File: src/rtl/button_event_gen.sv
// Converts the debounced mode/add/sub levels into single-cycle command events.
// Optional feature macro REPEAT_ACCEL_EN: halve the auto-repeat interval after four repeat pulses.
module button_event_gen #(
    parameter int unsigned LONG_PRESS_COUNT = 150000000,
    parameter int unsigned REPEAT_COUNT     = 20000000
) (
    input  logic clock,
    input  logic reset,
    input  logic mode_button,
    input  logic add_button,
    input  logic sub_button,
    output logic mode_short,
    output logic mode_long,
    output logic add_pulse,
    output logic sub_pulse
);
    localparam logic [31:0] LONG_CNT   = 32'(LONG_PRESS_COUNT);
    localparam logic [31:0] REPEAT_CNT = 32'(REPEAT_COUNT);
`ifdef REPEAT_ACCEL_EN
    localparam logic [31:0] FAST_CNT   = (REPEAT_COUNT / 2 > 0) ? 32'(REPEAT_COUNT / 2) : 32'd1;
`endif

    typedef enum logic [1:0] {M_IDLE, M_PRESSED, M_HELD} mode_state_t;
    typedef enum logic [2:0] {AS_IDLE, ADD_HOLD, ADD_RPT, SUB_HOLD, SUB_RPT} as_state_t;

    mode_state_t mode_state, mode_state_next;
    as_state_t   as_state, as_state_next;
    logic [31:0] mode_cnt, mode_cnt_next, mode_cnt_inc;
    logic [31:0] as_cnt, as_cnt_next, as_cnt_inc;
    logic [31:0] repeat_interval;
    logic        mode_prev, add_prev, sub_prev;
    logic        mode_rise, add_rise, sub_rise;
    logic        mode_short_next, mode_long_next, add_pulse_next, sub_pulse_next;
    logic        as_emit, as_is_add, as_owner_add, as_held;
`ifdef REPEAT_ACCEL_EN
    logic [2:0]  rpt_cnt, rpt_cnt_next;
`endif

    assign mode_rise = mode_button & ~mode_prev;
    assign add_rise  = add_button & ~add_prev;
    assign sub_rise  = sub_button & ~sub_prev;

    // Hold counters saturate instead of wrapping on very long presses.
    assign mode_cnt_inc = (mode_cnt == '1) ? mode_cnt : mode_cnt + 32'd1;
    assign as_cnt_inc   = (as_cnt == '1) ? as_cnt : as_cnt + 32'd1;

    assign as_owner_add = (as_state == ADD_HOLD) || (as_state == ADD_RPT);
    assign as_held      = as_owner_add ? add_button : sub_button;

`ifdef REPEAT_ACCEL_EN
    assign repeat_interval = (rpt_cnt >= 3'd4) ? FAST_CNT : REPEAT_CNT;
`else
    assign repeat_interval = REPEAT_CNT;
`endif

    // NOTE: previous-sample registers reset to 1, so a button already held when
    // reset is released must be released and pressed again before it fires.
    always_ff @(posedge clock or posedge reset) begin
        if (reset) begin
            mode_state <= M_IDLE;
            as_state   <= AS_IDLE;
            mode_cnt   <= '0;
            as_cnt     <= '0;
            mode_prev  <= 1'b1;
            add_prev   <= 1'b1;
            sub_prev   <= 1'b1;
            mode_short <= 1'b0;
            mode_long  <= 1'b0;
            add_pulse  <= 1'b0;
            sub_pulse  <= 1'b0;
`ifdef REPEAT_ACCEL_EN
            rpt_cnt    <= '0;
`endif
        end else begin
            // NOTE: state registers use non-blocking assignment so every register
            // samples the pre-edge values regardless of statement order.
            mode_state <= mode_state_next;
            as_state   <= as_state_next;
            mode_cnt   <= mode_cnt_next;
            as_cnt     <= as_cnt_next;
            mode_prev  <= mode_button;
            add_prev   <= add_button;
            sub_prev   <= sub_button;
            mode_short <= mode_short_next;
            mode_long  <= mode_long_next;
            add_pulse  <= add_pulse_next;
            sub_pulse  <= sub_pulse_next;
`ifdef REPEAT_ACCEL_EN
            rpt_cnt    <= rpt_cnt_next;
`endif
        end
    end

    // NOTE: every signal driven here gets a default first, so no path infers a latch.
    always_comb begin
        mode_state_next = mode_state;
        mode_cnt_next   = mode_cnt_inc;
        mode_short_next = 1'b0;
        mode_long_next  = 1'b0;
        case (mode_state)
            M_IDLE: begin
                mode_cnt_next = mode_cnt;
                if (mode_rise) begin
                    mode_state_next = M_PRESSED;
                    mode_cnt_next   = '0;
                end
            end
            M_PRESSED: begin
                if (!mode_button) begin
                    mode_state_next = M_IDLE;
                    mode_cnt_next   = mode_cnt;
                    mode_short_next = 1'b1;
                end else if (mode_cnt_inc == LONG_CNT) begin
                    mode_state_next = M_HELD;
                    mode_long_next  = 1'b1;
                end
            end
            M_HELD: begin
                if (!mode_button) begin
                    mode_state_next = M_IDLE;
                    mode_cnt_next   = mode_cnt;
                end
            end
            default: begin
                mode_state_next = M_IDLE;
                mode_cnt_next   = '0;
            end
        endcase
    end

    // Add wins a simultaneous press; the owner button alone drives the FSM until release.
    always_comb begin
        as_state_next = as_state;
        as_cnt_next   = as_cnt_inc;
        as_emit       = 1'b0;
        as_is_add     = as_owner_add;
`ifdef REPEAT_ACCEL_EN
        rpt_cnt_next  = rpt_cnt;
`endif
        case (as_state)
            AS_IDLE: begin
                as_cnt_next = as_cnt;
                as_is_add   = add_rise;
                if (add_rise) begin
                    as_state_next = ADD_HOLD;
                    as_cnt_next   = '0;
                    as_emit       = 1'b1;
                end else if (sub_rise) begin
                    as_state_next = SUB_HOLD;
                    as_cnt_next   = '0;
                    as_emit       = 1'b1;
                end
            end
            ADD_HOLD, SUB_HOLD: begin
                if (!as_held) begin
                    as_state_next = AS_IDLE;
                    as_cnt_next   = as_cnt;
                end else if (as_cnt_inc == LONG_CNT) begin
                    as_state_next = as_owner_add ? ADD_RPT : SUB_RPT;
                    as_cnt_next   = '0;
                    as_emit       = 1'b1;
`ifdef REPEAT_ACCEL_EN
                    rpt_cnt_next  = 3'd1;
`endif
                end
            end
            ADD_RPT, SUB_RPT: begin
                if (!as_held) begin
                    as_state_next = AS_IDLE;
                    as_cnt_next   = as_cnt;
`ifdef REPEAT_ACCEL_EN
                    rpt_cnt_next  = '0;
`endif
                end else if (as_cnt_inc == repeat_interval) begin
                    as_cnt_next   = '0;
                    as_emit       = 1'b1;
`ifdef REPEAT_ACCEL_EN
                    rpt_cnt_next  = (rpt_cnt == 3'd4) ? rpt_cnt : rpt_cnt + 3'd1;
`endif
                end
            end
            default: begin
                as_state_next = AS_IDLE;
                as_cnt_next   = '0;
            end
        endcase
        add_pulse_next = as_emit & as_is_add;
        sub_pulse_next = as_emit & ~as_is_add;
    end

endmodule
File: config.mk
export PLATFORM = ihp-sg13g2
export DESIGN_NAME = button_event_gen
export DESIGN_NICKNAME = d
export VERILOG_FILES = /design/src/rtl/button_event_gen.sv
export SDC_FILE = /design/constraint.sdc
export NUM_CORES = 1
export LEC_CHECK = 0
export ABC_AREA = 1
export ABC_CLOCK_PERIOD_IN_PS = 7300
export BUFFER_PORTS_ARGS = -buffer_cell sg13g2_buf_2
export CORE_MARGIN = 25
export CORE_UTILIZATION = 43
export DETAILED_ROUTE_END_ITERATION = 6
export REMOVE_ABC_BUFFERS = 1
export SYNTH_ARGS = -nofsm -noshare
export SYNTH_HDL_FRONTEND = slang
export SYNTH_SLANG_ARGS = --single-unit
File: constraint.sdc
create_clock -name clock -period 7.3 [get_ports clock]
set_input_delay 2.19 -clock clock [delete_from_list [all_inputs] [get_ports clock]]
set_output_delay 2.19 -clock clock [all_outputs]
set_load 0.03 [all_outputs]
; Word level (Yosys, flattened, before mapping)
; Index checks and enable logic that the tools add are counted.
[totals]
regBits = 76
[op_classes]
add_sub_neg = 2
eq_ne = 20
n_mux = 38
bitwise_logic = 9
n_reduce_logical = 10
[ops]
columns = cell, count
row1 = 32-bit 2-to-1 mux, 10
row2 = 32-bit one-hot mux with 3 select lines, 1
row3 = 32-bit by 1-bit adder with 32-bit output (second input constant), 2
row4 = 32-bit by 28-bit == test with 1-bit output (second input constant), 2
row5 = 32-bit == test (second input constant), 2
row6 = 32-bit one-hot mux with 2 select lines, 1
row7 = 32-bit by 25-bit == test with 1-bit output (second input constant), 1
row8 = 3-bit 2-to-1 mux, 6
row9 = 1-bit 2-to-1 mux, 13
row10 = 2-bit != test (second input constant), 5
row11 = 3-bit != test (second input constant), 3
row12 = 3-bit one-hot mux with 3 select lines, 1
row13 = 3-bit AND reduction, 3
row14 = 2-bit 2-to-1 mux, 4
row15 = 3-bit by 2-bit == test with 1-bit output (second input constant), 2
row16 = 2-bit one-hot mux with 3 select lines, 1
row17 = 2-bit OR reduction, 3
row18 = 1-bit AND, 5
row19 = 1-bit NOT, 4
row20 = 3-bit by 1-bit == test with 1-bit output (second input constant), 1
row21 = 3-bit == test (second input constant), 1
row22 = 3-bit logical NOT, 1
row23 = 1-bit one-hot mux with 3 select lines, 1
row24 = 2-bit by 1-bit == test with 1-bit output (second input constant), 1
row25 = 5 further kinds, 5

; Longest topological paths before layout
; Gate-level depths: netlist (run 1).
[depth]
depth_word = 7
depth_mapped = 28

; Worst setup path after synthesis (run 1)
; OpenSTA, ideal clock, no wires.
[synth_timing]
path_type = input-to-reg
start = input port sub_button
end = register as_cnt[10]
setup_ns = 0.130
arrival_ns = 3.000
required_ns = 7.170
path_slack_ns = 4.169
stages = 9
cell_sequence = inv_1 o21ai_1 nand2b_1 o21ai_1 buf_1 inv_1 buf_1 nand3_1 o21ai_1
[synth_between]
elab_chain_cells = 3
elab_cells_between_ends = 6
cone_classes = eq/ne (3) / mux (1) / bitwise (1) / reduce/logical (1)
[synth_lines]
columns = item, line_no
row1 = start: declaration, 11  ; input logic sub_button,
row2 = 1-bit AND or 1-bit 2-to-1 mux (tied branches), "41, 48"
row3 = 3-bit != test (no source line) or 2-bit != test (tied branches), --
row4 = 3-bit AND reduction (no source line) *, --
row5 = end signal: assignment, 80  ; as_cnt <= as_cnt_next;
row6 = end: declaration, 29  ; logic [31:0] as_cnt, as_cnt_next, as_cnt_inc;
; Every way passes the cells marked *; elsewhere a longest branch is shown, timed or not.
; A chain may end at the register's enable or synchronous reset.

; Worst setup path in the final report (run 1)
[layout_timing]
start = register as_cnt[0]
end = register as_cnt[22]
[layout_between]
elab_chain_cells = 6
elab_cells_between_ends = 10
cone_classes = add/sub (1) / eq/ne (3) / mux (6)
[layout_lines]
columns = item, line_no
row1 = 32-bit by 1-bit adder with 32-bit output or 32-bit == test (tied branches), 45  ; assign as_cnt_inc = (as_cnt == '1) ? as_cnt : as_cnt + 32'd1;
row2 = 32-bit 2-to-1 mux *, 45
row3 = 32-bit by 25-bit == test with 1-bit output or 32-bit by 28-bit == test with 1-bit output (tied branches), "174, 158"
row4 = "32-bit 2-to-1 mux, on equally long branches", "174, 158"
row5 = "32-bit 2-to-1 mux, on equally long branches", "168, 155"
row6 = 32-bit one-hot mux with 3 select lines *, 140  ; case (as_state)
; Every way passes the cells marked *; elsewhere a longest branch is shown, timed or not. The select of a mux whose other input is x is not followed.

==> results.cfg, run 1 <==
[run_status]
status = complete, but fails checks
violations = max-fanout violations

[drt]
wirelength_um = 12900
drt_iter0_markers = 295
viasPerCell = 6.31
antenna_left = 0
wl_metal2_um = 7120
metal3_length_um = 5440
dr_wl_metal4_um = 326
drc_errors = 0
dr_total_vias = 3779
firstDrtPassIters = 4
wl_per_cell_um = 21.5

[hold_path]
hold_class = flop to flop

[final_layout]
layout_common_cells = inv_1, o21ai_1, dfrbpq_1
drive_gt1_frac = 0.0968
syn2layout_area_growth_pct = 7.37
final_cells = 599
num_antenna_cells = 0
finish.utilization = 0.479
final_area_mm2 = 0.00862
nets = 602
layout_commonest_cell = inv_1

[critical_path]
cp-end-kind = flop
path_class = flop to flop
critPathRequiredTime_ns = 7.50
crit_buf_inv = 2
slowest_stage = nand4_1
cp_top_family = simple AND/OR/NAND/NOR gates
path_max_fanout = 8
cp-start-kind = flop
cp_slowest_stage_delay_ns = 0.38
crit_chain = nand3_1, nor3_2, nand4_1, nor3_2, nand4_1, nor3_2, nand4_1, nor3_2, nand4_1, nor3_2, nand4_1, buf_1, nand2b_1, nor3_1, nand2_2, nand2_2, nand2_2, buf_1, nand3_1, o21ai_1
arrival_ns = 3.84

[logic_synthesis]
syn_area_mm2 = 0.00803
synthCells = 555
synth_area_per_cell_um2 = 14.5
synth_warnings = 1
seq_area_frac_synth = 0.464
synth_seq_cells = 76
synth.distinct_cells = 24

[sta]
drv_fanout = 1
period_share = 0.499
slew_headroom = 0.847
grt_setup_unrepaired = false
setup_viol = 0
fin_tns_setup_ns = 0
fin_skew_ns = 0.00498
slew_viol_final = 0
tightest_slew_ns = 0.384
clock.fmax_mhz = 275
hold_violations = 0
period_needed_ns = 3.64

[clock_network]
post_cts_resized = 0
path_clk_slew_ns = 0.03
hold_buffers = 0
htreeDepth = 4
clock_latency_ns = 0.34
cts_setup_buffers = 0
numCtsBuffers = 17
cts.sinks = 76
root_buffer = buf_4
clk_path_buf_depth = 2
cts_tree = done

[global_route]
grt_pass1_wl_um = 21700
grt_pass1_vias = 3827
grt_max_degree = 17
overflow = 0
grt_usage = 0.0526
antenna_found_initial = 0

[placed_design]
placed_cell_area_mm2 = 0.00820
io_buffers = 8
gp_congestion = 0.457
dp_cells = 578
hpwl_um = 9690

[floorplan]
die_area_mm2 = 0.0348
die_w_um = 187
die_height_um = 187
initial_core_util = 0.447
num_io_pins = 9
placementRows = 35
taps = 0
coreArea_mm2 = 0.0180

[pwr]
power.leakage_nw = 618
peakVddDrop_v = 0.00280
power_density_mw_per_mm2 = 125

[job]
cap_viol_max_count = 0
-- sequential cells by signal, indices dropped and copies added (netlist names) --
| register | cells |
|---|---|
| mode_cnt | 32 |
| mode_state | 2 |
| sub_prev | 1 |
| sub_pulse | 1 |
| mode_prev | 1 |
| as_state | 3 |
| add_pulse | 1 |
| mode_long | 1 |
| add_prev | 1 |
| mode_short | 1 |
| as_cnt | 32 |
-- worst min-delay path: cells and delay by family (launching register included) --
kind	cells	cell delay, ns
DFF	1	0.18
and+or+nand+nor	1	0.04
AOI/OAI and AO/OA	1	0.04
-- metal layers --
layer	track usage	up-vias	part of all wire
Metal1	-	1984	-
Metal2	0.136	1719	0.55
Metal3	0.0804	76	0.42
Metal4	0	0	0.025
Metal5	0	-	0
-- cells in the mapped netlist --
| library cell | count | area, µm² |
|---|---|---|
| inv_1 | 80 | 435 |
| o21ai_1 | 78 | 708 |
| dfrbpq_1 | 76 | 3720 |
| nand2_1 | 58 | 421 |
| a21oi_1 | 37 | 336 |
| xnor2_1 | 36 | 523 |
| nor2_1 | 33 | 240 |
| nand3_1 | 28 | 254 |
| a21o_1 | 23 | 292 |
| nand4_1 | 17 | 185 |
| nor3_1 | 15 | 136 |
| buf_1 | 14 | 102 |
| nand2_2 | 13 | 142 |
| nor2_2 | 11 | 120 |
| nand2b_1 | 9 | 81.6 |
| nor3_2 | 9 | 147 |
| nor2b_1 | 7 | 63.5 |
| and2_1 | 2 | 18.1 |
| buf_2 | 2 | 18.1 |
| nand3b_1 | 2 | 25.4 |
| nor4_1 | 2 | 21.8 |
| a22oi_1 | 1 | 10.8 |
| and4_1 | 1 | 14.5 |
| or2_1 | 1 | 9.07 |
-- kinds of logic after synthesis --
logic type | Yosys count | synth area share
AOI/OAI and AO/OA | 139 | 0.168
xor gates and xnor gates | 36 | 0.0651
buffers and inverters | 96 | 0.0692
DFF | 76 | 0.464
and+or+nand+nor | 208 | 0.234
-- power by group --
part | switching, mW | internal, mW
Combinational | 0.144 | 0.0487
Clock | 0.110 | 0.167
Sequential | 0.00991 | 0.593
-- metrics by stage --
stage	setup WS [ns]	power, mW	hold slack [ns]
2_1_floorplan	3.58	0.730	0.276
4_1_cts	3.70	1.08	0.307
5_1_grt	3.21	1.12	0.331
3_5_place_dp	3.64	0.801	0.299
6_report	3.66	1.07	0.304
3_3_place_gp	3.69	0.797	0.293
-- worst paths after layout --
check / start / slack (ns) / depth (start not counted) / endpoint
min reg2reg: as_cnt[30] / 0.30 / 2 / as_cnt[30]
max in group asynchronous: reset / 4.33 / 5 / mode_cnt[12]
min in group asynchronous: reset / 2.16 / 2 / sub_pulse
max: as_cnt[0] / 3.66 / 20 / as_cnt[22]
min: as_cnt[30] / 0.30 / 2 / as_cnt[30]
max reg2reg: as_cnt[0] / 3.66 / 20 / as_cnt[22]
-- area by class of cell --
cell class | instances | area (µm²)
fillers | 1074 | 9360
multi-input cells | 383 | 3750
repair buffers | 39 | 298
clock buffers | 17 | 392
flip-flops and latches | 76 | 3720
clock inverters | 4 | 21.8
inverters | 80 | 435
(Power assumes the default switching activity.)
==> run 2: changes to the inputs <==
--- a/config.mk
+++ b/config.mk
@@ -6,7 +6,7 @@
 export NUM_CORES = 1
 export LEC_CHECK = 0
 export ABC_AREA = 1
-export ABC_CLOCK_PERIOD_IN_PS = 7300
+export ABC_CLOCK_PERIOD_IN_PS = 3000
 export BUFFER_PORTS_ARGS = -buffer_cell sg13g2_buf_2
 export CORE_MARGIN = 25
 export CORE_UTILIZATION = 43
==> constraint.sdc (replaced) <==
create_clock -name clock -period 3 [get_ports clock]
set_input_delay 0.9 -clock clock [delete_from_list [all_inputs] [get_ports clock]]
set_output_delay 0.9 -clock clock [all_outputs]
set_load 0.03 [all_outputs]
==> results.cfg, run 2 (synthesis results as in run 1) <==
[pwr]
combPwrFrac = 0.204
peakVddDrop_v = 0.00375
power_mw = 2.70
p_switching_mw = 0.678
p_clk_frac = 0.251
intPower_mw = 2.02
power.leakage_nw = 561
seqPwrFrac = 0.545
power_density_mw_per_mm2 = 274
netSwitchingFraction = 0.251

[drt]
drt_iter0_markers = 316
wl_per_cell_um = 20.5
firstDrtPassIters = 5
drc_errors = 0
antenna_left = 0
wirelength_um = 15200
dr_total_vias = 4456
viasPerCell = 6.01

[global_route]
grt_pass1_vias = 3806
overflow = 0
grt_pass1_wl_um = 21800
grt_usage = 0.0529
grt_max_degree = 17
antenna_found_initial = 0

[sta]
drv_fanout = 1
hold_violations = 0
period_needed_ns = 3.01
setup_viol = 1
clock.fmax_mhz = 332
grt_setup_unrepaired = true
period_share = 1.00
worst_hold_slack_ns = 0.305
final.setup.worst_slack_ns = -0.0108
slew_viol_final = 0
slew_headroom = 0.857
fin_skew_ns = 0.00864
tightest_slew_ns = 0.358

[critical_path]
slowest_stage = dfrbpq_2
path_max_fanout = 4
worst_path_most_repeated_cell = buf_1
cp-end-kind = flop
arrival_ns = 3.22
cp_slowest_stage_delay_ns = 0.19
cp-start-kind = flop
path_class = flop to flop
critPathRequiredTime_ns = 3.21

[final_layout]
finish.utilization = 0.548
syn2layout_area_growth_pct = 22.7
layout_common_cells = buf_1, inv_1, o21ai_1
fillers = 979
drive_gt1_frac = 0.136
num_antenna_cells = 0
multiInputGateArea_mm2 = 0.00387
layout_commonest_cell = buf_1
nets = 745
register_area_mm2 = 0.00373
reg_top3 = as_cnt x32, mode_cnt x32, as_state x3
final_area_mm2 = 0.00985

[clock_network]
path_clk_slew_ns = 0.04
clk_path_buf_depth = 2
clock_latency_ns = 0.34
root_buffer = buf_4
htreeDepth = 4
cts.sinks = 76
cts_tree = done
numCtsBuffers = 17
hold_buffers = 0

[placed_design]
hpwl_um = 10100
placed_cell_area_mm2 = 0.00841
io_buffers = 8
gp_congestion = 0.442

[run_status]
violations = max-fanout violations, negative setup slack
status = complete, but fails checks

[job]
cap_viol_max_count = 0

[floorplan]
taps = 0
coreArea_mm2 = 0.0180
initial_core_util = 0.447
die_w_um = 187
die_height_um = 187
num_io_pins = 9
die_area_mm2 = 0.0348
placementRows = 35

[hold_path]
hold_class = flop to flop
[run 2: cell count changes in the layout (fill, tap and decap cells not counted), sizes merged]
cell | previous run | this run
buf | 56 | 199
[run 2: repair_timing]
| action | in CTS | in global routing |
|---|---|---|
| endpoints found under the setup margin | 0 | 59 |
| setup buffers | 0 | 121 |
| hold endpoints to repair | 0 | 0 |
| gates resized for setup | 0 | 40 |
[run 2: worst paths after layout]
check	from	to	slack [ns]	cells past startpoint
max reg2reg	as_cnt[0]	as_cnt[2]	-0.01	38
min reg2reg	as_state[0]	as_state[0]	0.30	2
min in group asynchronous	reset	mode_cnt[6]	0.92	2
max	as_cnt[0]	as_cnt[2]	-0.01	38
min	as_state[0]	as_state[0]	0.30	2
max in group asynchronous	reset	mode_cnt[8]	1.53	4
[run 2: cell type report]
| type | count | area share |
|---|---|---|
| clock buffer | 17 | 0.0398 |
| sequential | 76 | 0.379 |
| timing repair buffer | 182 | 0.142 |
| clock inverter | 4 | 0.00221 |
| multi-input combinational | 383 | 0.393 |
| inverter | 80 | 0.0444 |
[run 2: metal layers]
metal   routed length (µm)  GRT usage
Metal2                8340      0.137
Metal3                5840     0.0808
Metal4                1010          0
Metal5                   9          0
[run 2: through the flow]
stage	TNS [ns]	instances	setup WS [ns]
after floorplan	-1.20	539	-0.111
after global placement	0	602	0.148
after detailed placement	0	602	0.0640
after CTS	0	623	0.0434
after global routing	-4.74	742	-0.202
final	-0.0108	742	-0.0108
[run 2: power by group through the flow]
stage               combinational, mW  clock, mW  sequential, mW
floorplan                       0.284          0            1.49
global placement                0.491          0            1.48
detailed placement              0.494          0            1.48
CTS                             0.496      0.685            1.46
global route                    0.615      0.732            1.47
finish                          0.551      0.677            1.47
[run 2: worst max-delay path: cells and delay by family (launching register included)]
kind            cells  cell delay (ns)
flops               1             0.19
buf+inv            35             2.40
compound gates      2             0.14
simple gates        1             0.15
==> run 3: changes to the inputs <==
--- a/config.mk
+++ b/config.mk
@@ -6,7 +6,7 @@
 export NUM_CORES = 1
 export LEC_CHECK = 0
 export ABC_AREA = 1
-export ABC_CLOCK_PERIOD_IN_PS = 3000
+export ABC_CLOCK_PERIOD_IN_PS = 3750
 export BUFFER_PORTS_ARGS = -buffer_cell sg13g2_buf_2
 export CORE_MARGIN = 25
 export CORE_UTILIZATION = 43
==> constraint.sdc (replaced) <==
create_clock -name clock -period 3.75 [get_ports clock]
set_input_delay 1.125 -clock clock [delete_from_list [all_inputs] [get_ports clock]]
set_output_delay 1.125 -clock clock [all_outputs]
set_load 0.03 [all_outputs]
==> results.cfg, run 3 (synthesis results as in run 1) <==
[run_status]
status = complete, but fails checks
violations = max-fanout violations

[hold_path]
hold_class = flop to flop

[global_route]
grt_pass1_wl_um = 21800
grt_pass1_vias = 3782
antenna_found_initial = 0
grt_usage = 0.0532
grt_max_degree = 17
overflow = 0

[drt]
drc_errors = 0
wl_metal2_um = 7250
firstDrtPassIters = 4
antenna_left = 0
wl_per_cell_um = 21.3
metal3_length_um = 5360
dr_total_vias = 3705
drt_iter0_markers = 182
wirelength_um = 12900
dr_wl_metal4_um = 261
viasPerCell = 6.13

[clock_network]
root_buffer = buf_4
htreeDepth = 4
cts.sinks = 76
path_clk_slew_ns = 0.03
cts_tree = done
numCtsBuffers = 17
clk_path_buf_depth = 2
hold_buffers = 0
clock_latency_ns = 0.33

[floorplan]
num_io_pins = 9
initial_core_util = 0.447
die_height_um = 187
die_area_mm2 = 0.0348
placementRows = 35
coreArea_mm2 = 0.0180
die_w_um = 187
taps = 0

[sta]
slew_viol_final = 0
clock.fmax_mhz = 296
worst_hold_slack_ns = 0.303
period_needed_ns = 3.37
slew_headroom = 0.841
drv_fanout = 1
tightest_slew_ns = 0.400
setup_viol = 0
period_share = 0.900
hold_violations = 0
fin_tns_setup_ns = 0
fin_skew_ns = 0.00335

[critical_path]
cp-start-kind = flop
cp_slowest_stage_delay_ns = 0.23
r2r_cells = 25
critPathRequiredTime_ns = 3.94
slowest_stage = dfrbpq_1
worst_path_most_repeated_cell = nor2_2
crit_path_end = mode_cnt[25]
crit_start = mode_cnt[0]
cp_top_family = simple AND/OR/NAND/NOR gates
crit_buf_inv = 1
r2r_start = mode_cnt[0]
timing.rr.end = mode_cnt[25]
r2r_slack_ns = 0.38
path_max_fanout = 8
path_class = flop to flop
cp_num_cells = 25
arrival_ns = 3.57
cp-end-kind = flop

[placed_design]
hpwl_um = 9590
io_buffers = 8
placed_cell_area_mm2 = 0.00821
gp_congestion = 0.431

[final_layout]
reg_top3 = as_cnt x32, mode_cnt x32, as_state x3
finish.utilization = 0.482
layout_common_cells = inv_1, o21ai_1, dfrbpq_1
final_area_mm2 = 0.00867
drive_gt1_frac = 0.103
layout_commonest_cell = inv_1
fillers = 1067
num_antenna_cells = 0
nets = 607
syn2layout_area_growth_pct = 8.00

[pwr]
power.leakage_nw = 616
power_density_mw_per_mm2 = 240
power_mw = 2.08
peakVddDrop_v = 0.00311

[job]
cap_viol_max_count = 0
[run 3: how the worst min path moves through the flow]
stage | start | endpoint | slack (ns) | cells after the start
floorplan | as_state[0] | as_state[0] | 0.28 | 2
global placement | as_state[0] | as_state[0] | 0.29 | 2
detailed placement | as_cnt[2] | as_cnt[2] | 0.30 | 2
CTS | as_cnt[2] | as_cnt[2] | 0.31 | 2
global route | as_state[0] | as_state[0] | 0.32 | 2
finish | as_state[0] | as_state[0] | 0.30 | 2
[run 3: worst min-delay path: stages, from the launching register on]
cell      delay (ns)
dfrbpq_1        0.19
nand2_1         0.04
nand2_1         0.04
[run 3: per-stage QoR]
| stage | std cells | setup WS (ns) |
|---|---|---|
| after floorplan | 539 | 0.639 |
| after global placement | 579 | 0.411 |
| after detailed placement | 579 | 0.236 |
| after CTS | 600 | 0.213 |
| after global routing | 604 | -0.0147 |
| final | 604 | 0.375 |
[run 3: where the power goes]
part           internal (mW)  total [mW]  switching (mW)
registers               1.15        1.17          0.0195
logic                 0.0947       0.366           0.271
clock network          0.324       0.537           0.212
total                   1.57        2.08           0.503
[run 3: per-layer routing]
layer / track usage / vias to the layer above / part of all wire
Metal3: 0.0833 / 53 / 0.42
Metal1: - / 1993 / -
Metal5: 0 / - / 0
Metal2: 0.135 / 1659 / 0.56
Metal4: 0 / 0 / 0.020
[run 3: what timing repair did]
item / in CTS / in global routing
setup endpoints to repair: 0 / 20
resized for setup: 0 / 1
setup buffers: 0 / 4
[run 3: area by class of cell]
class / count / area, µm² / share of cell area
inverters: 80 / 435 / 0.0502
repair buffers: 44 / 345 / 0.0398
clock buffers: 17 / 392 / 0.0452
clock inverters: 4 / 21.8 / 0.00251
multi-input cells: 383 / 3750 / 0.433
flip-flops and latches: 76 / 3720 / 0.430
